File: src/rtl/spi_poll_scheduler.sv
// spi_poll_scheduler
//   Mode-0 SPI master that periodically reads a fixed-length frame from the
//   joystick/sensor slave and hands each completed frame to the servo logic
//   in one atomic update.
//
// Ports
//   clk, rst     system clock; synchronous active-high reset
//   enable       runs the poll timer; low clears and holds it
//   poll_now     single-cycle request for an immediate frame
//   cmd_in       command byte, latched at trigger and sent as byte 0
//   miso         serial data from the slave
//   ss_n, sclk,  SPI master outputs (slave select, clock idle low, data)
//   mosi
//   frame        last complete frame, byte 0 in the top byte, MSB first
//   frame_valid  one-cycle strobe in the cycle frame updates
//   busy         high whenever a transaction is in progress
//   overrun      one-cycle strobe when a trigger was dropped because busy
module spi_poll_scheduler #(
  parameter int BYTES       = 5,
  parameter int CLK_DIV     = 50,
  parameter int SS_SETUP    = 1500,
  parameter int BYTE_GAP    = 1000,
  parameter int POLL_PERIOD = 1_000_000
) (
  input  logic               clk,
  input  logic               rst,
  input  logic               enable,
  input  logic               poll_now,
  input  logic [7:0]         cmd_in,
  input  logic               miso,
  output logic               ss_n,
  output logic               sclk,
  output logic               mosi,
  output logic [8*BYTES-1:0] frame,
  output logic               frame_valid,
  output logic               busy,
  output logic               overrun
);

  localparam int FW = 8 * BYTES;
  localparam int TW = (POLL_PERIOD > 2) ? $clog2(POLL_PERIOD) : 1;
  localparam int BW = (BYTES > 1) ? $clog2(BYTES) : 1;

  localparam logic [TW-1:0] TICK_AT    = TW'(POLL_PERIOD - 1);
  localparam logic [31:0]   SETUP_LAST = 32'(SS_SETUP - 1);
  localparam logic [31:0]   HALF_LAST  = 32'(CLK_DIV - 1);
  localparam logic [31:0]   GAP_LAST   = 32'(BYTE_GAP - 1);
  localparam logic [BW-1:0] LAST_BYTE  = BW'(BYTES - 1);

  typedef enum logic [2:0] {
    IDLE,
    SETUP,
    SHIFT,
    GAP,
    TAIL,
    DONE
  } state_t;

  state_t        state;
  logic [TW-1:0] timer;
  logic [31:0]   cnt;
  logic [2:0]    bit_cnt;
  logic [BW-1:0] byte_cnt;
  logic [7:0]    cmd;
  logic [FW-1:0] shift_reg;
  logic          tick;
  logic          trigger;

  assign tick    = enable && (timer == TICK_AT);
  assign trigger = tick || poll_now;
  assign busy    = (state != IDLE);

  // Free-running poll timer; it keeps counting while a frame is on the wire
  // so the poll cadence does not drift with frame length.
  always_ff @(posedge clk) begin
    if (rst || !enable) begin
      timer <= '0;
    end else if (timer == TICK_AT) begin
      timer <= '0;
    end else begin
      timer <= timer + 1'b1;
    end
  end

  // Transaction FSM. All SPI pins and frame outputs are registered here.
  // cnt times every phase; in SHIFT it times one sclk half-period and the
  // registered sclk tells which half we are in. miso is captured on the
  // edge that raises sclk, mosi moves on the edge that lowers it.
  always_ff @(posedge clk) begin
    if (rst) begin
      state       <= IDLE;
      ss_n        <= 1'b1;
      sclk        <= 1'b0;
      mosi        <= 1'b0;
      frame       <= '0;
      frame_valid <= 1'b0;
      overrun     <= 1'b0;
      cnt         <= '0;
      bit_cnt     <= 3'd7;
      byte_cnt    <= '0;
      cmd         <= '0;
      shift_reg   <= '0;
    end else begin
      frame_valid <= 1'b0;
      overrun     <= trigger && (state != IDLE);
      case (state)
        IDLE: begin
          if (trigger) begin
            state    <= SETUP;
            cmd      <= cmd_in;
            ss_n     <= 1'b0;
            sclk     <= 1'b0;
            mosi     <= cmd_in[7];
            cnt      <= '0;
            bit_cnt  <= 3'd7;
            byte_cnt <= '0;
          end
        end
        SETUP: begin
          if (cnt == SETUP_LAST) begin
            cnt   <= '0;
            state <= SHIFT;
          end else begin
            cnt <= cnt + 1'b1;
          end
        end
        SHIFT: begin
          if (cnt == HALF_LAST) begin
            cnt <= '0;
            if (!sclk) begin
              sclk      <= 1'b1;
              shift_reg <= {shift_reg[FW-2:0], miso};
            end else begin
              sclk <= 1'b0;
              if (bit_cnt == 3'd0) begin
                // Only byte 0 carries the command; later bytes send zeros.
                mosi    <= 1'b0;
                bit_cnt <= 3'd7;
                if (byte_cnt == LAST_BYTE) begin
                  state <= TAIL;
                end else begin
                  byte_cnt <= byte_cnt + 1'b1;
                  state    <= GAP;
                end
              end else begin
                bit_cnt <= bit_cnt - 3'd1;
                mosi    <= (byte_cnt == '0) ? cmd[3'(bit_cnt - 3'd1)] : 1'b0;
              end
            end
          end else begin
            cnt <= cnt + 1'b1;
          end
        end
        GAP: begin
          if (cnt == GAP_LAST) begin
            cnt   <= '0;
            state <= SHIFT;
          end else begin
            cnt <= cnt + 1'b1;
          end
        end
        TAIL: begin
          if (cnt == HALF_LAST) begin
            cnt         <= '0;
            state       <= DONE;
            ss_n        <= 1'b1;
            mosi        <= 1'b0;
            frame       <= shift_reg;
            frame_valid <= 1'b1;
          end else begin
            cnt <= cnt + 1'b1;
          end
        end
        DONE: begin
          state <= IDLE;
        end
        default: begin
          state <= IDLE;
          ss_n  <= 1'b1;
          sclk  <= 1'b0;
          mosi  <= 1'b0;
        end
      endcase
    end
  end

endmodule

File: config.mk
export PLATFORM = asap7
export DESIGN_NAME = spi_poll_scheduler
export DESIGN_NICKNAME = d
export VERILOG_FILES = /design/src/rtl/spi_poll_scheduler.sv
export SDC_FILE = /design/constraint.sdc
export NUM_CORES = 1
export LEC_CHECK = 0
export ABC_CLOCK_PERIOD_IN_PS = 630
export BUFFER_PORTS_ARGS = -buffer_cell BUFx2_ASAP7_75t_R
export CORE_ASPECT_RATIO = 2
export CORE_MARGIN = 1
export CORE_UTILIZATION = 45
export CORNER = WC
export DETAILED_ROUTE_END_ITERATION = 8
export PLACE_DENSITY = 0.73
export SLEW_MARGIN = 20
export SYNTH_ARGS = -nofsm -noshare
export SYNTH_HDL_FRONTEND = slang
export SYNTH_SLANG_ARGS = --single-unit
File: constraint.sdc
# times in ps, capacitances in fF
create_clock -name clk -period 630 [get_ports clk]
set_clock_uncertainty 15 [all_clocks]
set_input_delay 126 -clock clk [delete_from_list [all_inputs] [get_ports clk]]
set_output_delay 126 -clock clk [all_outputs]
set_load 2 [all_outputs]
==> results of run 1 <==
-- stage by stage --
step | total power [mW] | std cells | util [%] | instance area [um2]
5_1_grt | 0.679 | 1042 | 48.9 | 121
3_3_place_gp | 0.357 | 1010 | 45.5 | 112
6_report | 0.664 | 1042 | 48.9 | 121
3_5_place_dp | 0.357 | 1010 | 45.5 | 112
4_1_cts | 0.666 | 1042 | 48.9 | 121
2_1_floorplan | 0.346 | 904 | - | 112
-- worst min-delay path: stages --
cell and delay, ps:
BUFx2 23, INVx1 19, AOI211x1 26
-- where the power goes --
part	switching (mW)	leakage (nW)	internal (mW)	total, mW
sequential	0.00847	390	0.242	0.251
combinational	0.0550	1110	0.0449	0.101
clock	0.103	178	0.209	0.312
total	0.166	1670	0.496	0.664
-- how the worst min path moves through the flow --
stage / start / endpoint / slack, ps / depth (start not counted)
2_1_floorplan: cnt[10] / cnt[10] / 76 / 1
3_3_place_gp: timer[4] / timer[4] / 81 / 2
3_5_place_dp: timer[4] / timer[4] / 83 / 2
4_1_cts: poll_now / overrun / 45 / 3
5_1_grt: cmd_in[3] / cmd[3] / 44 / 2
6_report: poll_now / overrun / 49 / 3
-- cells in the mapped netlist (2+ instances only) --
cell	instances	area (um2)
AND2x2	24	2.10
AND3x1	41	3.59
AND4x1	11	1.12
AND5x1	4	0.467
AO21x1	18	1.57
AO221x1	2	0.292
AO31x2	7	1.63
AO32x1	4	0.467
AOI211x1	4	0.700
AOI21x1	4	0.467
BUFx2	139	10.1
BUFx3	3	0.262
BUFx6f	4	0.583
BUFx8	3	0.525
DFFHQNx1	153	44.6
INVx1	120	5.25
NAND2x1	114	9.97
NAND3x1	3	0.481
NOR2x1	5	0.437
OA211x2	102	11.9
OA21x2	7	0.714
OA33x2	2	0.292
OAI21x1	25	2.92
OR2x2	11	0.962
OR2x4	3	0.350
OR3x1	39	3.41
OR4x1	14	1.43
OR4x2	4	0.467
OR5x1	11	1.28
OR5x2	5	0.656
XNOR2x2	7	1.12
XOR2x2	4	0.642
-- kinds of logic (layout without fill, tap and decap cells) --
| family | Yosys count | in the layout |
|---|---|---|
| flops | 153 | 153 |
| compound gates | 179 | 179 |
| buf+inv | 270 | 244 |
| simple gates | 291 | 291 |
| xor+xnor | 11 | 11 |
-- final cells by class --
type                    instances  area (um2)
clock inverters                 8       0.948
multi-input cells             481        50.5
repair buffers                 92        6.91
flip-flops and latches        153        44.6
inverters                     120        5.28
well taps                     164        4.78
fillers                      1208         126
clock buffers                  24        7.54
-- layer usage --
layer / vias to the layer above / track usage [%]
M7: - / 0
M2: 3689 / 13.8
M5: 0 / 2.55
M1: 2892 / -
M6: 0 / 0
M4: 33 / 2.36
M3: 251 / 17.0
==> impl_metrics.ini, run 1 <==
[cts]
htree_levels = 4
clk_latency_ps = 115
numClockSinks = 153
cts_resized = 0
ctsHoldBuffers = 0
path_clk_slew_ps = 19
root_buffer = BUFx8
cts_tree = done
cts_buffers = 17
clock_path_buffers = 2
postCtsSetupBuffers = 0

[setup_path]
start_kind = flip-flop
crit_family = simple AND/OR/NAND/NOR gates
arrival_ps = 669
cp_num_buf_inv = 2
crit_type = flip-flop to flip-flop
r2r_end = cnt[24]
max_stage_delay_ps = 101
r2r-start = timer[0]
r2r_cells = 8
cp.required_ps = 702
crit_start = timer[0]
worst-path-stages = 8
cp_cell_sequence = OR5x2 -> OR2x6 -> OR5x1 -> BUFx2 -> AO21x1 -> BUFx3 -> OAI21x1 -> OA211x2
timing.critical_path.to = cnt[24]
cp_max_fo = 18
r2r_slack_ps = 33
slowest_stage = DFFHQNx1
setup.worst_path.end_class = flip-flop

[routing]
wl_m2_um = 674
m4_length_um = 106
top_layer = M5
post-route-drc-count = 0
postRouteWirelength_um = 1880
vias_per_cell = 6.59
firstDrtPassIters = 4
drt_iter0_markers = 171
ant_nets = 0
num_vias = 6865
wl_per_cell_um = 1.80
wl_m3_um = 1050

[yosys]
synth_cell_type_count = 39
synth_nets = 917
yosysWarnings = 1
synthArstFlopShare_pct = 0
synthesis.area_um2 = 112
synth_compound_area_share_pct = 19.3
syn_inst = 904
synth-xor-area-share_pct = 1.58
yosys.area_share.adder_pct = 0
synth_comb_area_leader = simple AND/OR/NAND/NOR gates
synth-seq-cells = 153
avgSynthCellArea_um2 = 0.124
ys_seq_area_share_pct = 39.8
synth_flop_cell = DFFHQNx1
synth-simple-area-share_pct = 24.2

[timing]
fin_setup_tns_ps = 0
min_period_over_period_pct = 94.7
relSlewSlack_pct = 36.2
fin_crit_ps = 597
hold_violations = 0
fin_hold_ws_ps = 48.6
setup_violations = 0
tightestPinTransition_ps = 204
rsz0062_at_grt = no
setup_ws_ps = 33.2
max_freq_ghz = 1.68
slew_viol_final = 0

[global_route]
grt_overflow = 0
track_usage_pct = 7.39
grt_pass1_wl_um = 3080
grt_max_degree = 97
grt_pass1_vias = 6624

[floorplanning]
coreArea_um2 = 246
rows = 82
design.die.area_um2 = 320
pin_count = 59
start_util_pct = 45.5
chipHeight_um = 24.3
die_x_um = 13.2

[placement]
dp.final_hpwl_um = 1350
place_ws_ps = 37.9
place_congestion = 0.543
port_buffers = 58

[pwr]
static-leakage-power_nw = 1670
ir_drop_uv = 4440
power_density_mw_per_mm2 = 5500

[layout]
drive_gt1_share_pct = 34.5
nNetsFinal = 878
layout_commonest_cell = DFFHQNx1
diodes = 0
syn2layout_area_growth_pct = 7.67
final_cell_mix = DFFHQNx1, INVx1, NAND2x1, OA211x2, BUFx2

[hold_path]
hold_class = input pin to flip-flop

[run_status]
status = finished, final reports clean

[run]
drv_cap = 0
Note: power is estimated with default switching activity, not from simulation.
==> run 2, diff against run 1 <==
CORE_ASPECT_RATIO = 1.4   (was 2)
==> run 2 against run 1 <==
Routed wire length is 9.8% lower. Worst setup slack worse by 2.2 ps. Global-route usage is 0.72 points lower. Largest power group is now sequential cells.
==> impl_metrics.ini, run 2 (same netlist as run 1, synthesis figures left out) <==
[timing]
min_period_over_period_pct = 95.1
setup_violations = 0
max_freq_ghz = 1.67
tightestPinTransition_ps = 197
relSlewSlack_pct = 38.4
rsz0062_at_grt = no
hold_violations = 0
slew_viol_final = 0
fin_setup_tns_ps = 0
fin_crit_ps = 599

[hold_path]
hold_class = input pin to flip-flop

[global_route]
track_usage_pct = 6.67
grt_util_m3_pct = 13.6
use_m2_pct = 14.6
grt_pass1_wl_um = 2850
use_m4_pct = 2.12
grt_pass1_vias = 6465
grt_overflow = 0
grt_max_degree = 86
busiest_layer = M2

[floorplanning]
chipHeight_um = 20.7
pin_count = 59
coreArea_um2 = 244
die_x_um = 15.3
design.die.area_um2 = 317
start_util_pct = 45.9
rows = 68

[cts]
clk_latency_ps = 125
clock_path_buffers = 2
cts_tree = done
cts_resized = 0
cts_buffers = 17
ctsHoldBuffers = 0
root_buffer = BUFx4
htree_levels = 4
numClockSinks = 153
path_clk_slew_ps = 23
postCtsSetupBuffers = 0

[pwr]
power_density_mw_per_mm2 = 4990
ir_drop_uv = 1820
static-leakage-power_nw = 1620

[setup_path]
r2r_end = cnt[24]
r2r_slack_ps = 31
cp.required_ps = 714
r2r-start = timer[1]
crit_start = timer[1]
start_kind = flip-flop
r2r_cells = 8
arrival_ps = 683
setup.worst_path.end_class = flip-flop
timing.critical_path.to = cnt[24]
cp_max_fo = 18
crit_type = flip-flop to flip-flop

[placement]
port_buffers = 58
place_congestion = 0.575
dp.final_hpwl_um = 1170

[routing]
ant_nets = 0
firstDrtPassIters = 7
vias_per_cell = 6.91
postRouteWirelength_um = 1700
wl_per_cell_um = 1.68
num_vias = 6989
drt_iter0_markers = 196
post-route-drc-count = 0

[layout]
drive_gt1_share_pct = 34.4
nNetsFinal = 876
syn2layout_area_growth_pct = 4.97
fin_util_pct = 48.2
layout_commonest_cell = DFFHQNx1
diodes = 0
final_cell_mix = DFFHQNx1, INVx1, NAND2x1, OA211x2, BUFx2

[run]
drv_cap = 0

[run_status]
status = finished, final reports clean
## run 2: worst min path at each step
stage                          from  endpoint  cells past startpoint
final                     cmd_in[4]    cmd[4]                      2
after global routing      cmd_in[3]    cmd[3]                      2
after CTS                 cmd_in[4]    cmd[4]                      2
after detailed placement   timer[4]  timer[4]                      2
after global placement     timer[4]  timer[4]                      2
after floorplan             cnt[10]   cnt[10]                      1
## run 2: report_power, final
group | leakage, nW | total (mW) | internal (mW) | switching [mW]
clock | 125 | 0.238 | 0.151 | 0.0865
combinational | 1110 | 0.101 | 0.0445 | 0.0551
sequential | 390 | 0.248 | 0.241 | 0.00676
## run 2: routing by layer
metal	routed length [um]	share of wire, %
M7	0	0
M6	0	0
M5	49	2.9
M4	118	7.0
M3	868	51
M2	659	39
## run 2: stage by stage
| step | power [mW] | instances | setup WS, ps | hold slack (ps) | instance area [um2] |
|---|---|---|---|---|---|
| global placement | 0.355 | 978 | 42.8 | 81.0 | 111 |
| global route | 0.602 | 1012 | 13.5 | 27.1 | 118 |
| CTS | 0.588 | 1010 | 29.4 | 30.6 | 117 |
| detailed placement | 0.355 | 978 | 35.4 | 83.6 | 111 |
| floorplan | 0.346 | 904 | 38.2 | 75.8 | 112 |
| finish | 0.586 | 1012 | 30.9 | 35.8 | 118 |
## run 2: critical path: stages, from the launching register on
cell and delay [ps]:
DFFHQNx1 98, OR5x2 103, OR2x6 51, OR5x1 81, BUFx2 52, AO21x1 43
BUFx3 58, OAI21x1 27, OA211x2 42
## run 2: layout make-up
type | instances | area (um2)
clock buffer | 28 | 5.73
clock inverter | 4 | 0.394
fill | 1189 | 126
inverter | 120 | 5.28
multi-input combinational | 481 | 50.5
sequential | 153 | 44.6
tap | 136 | 3.97
timing repair buffer | 90 | 7.07
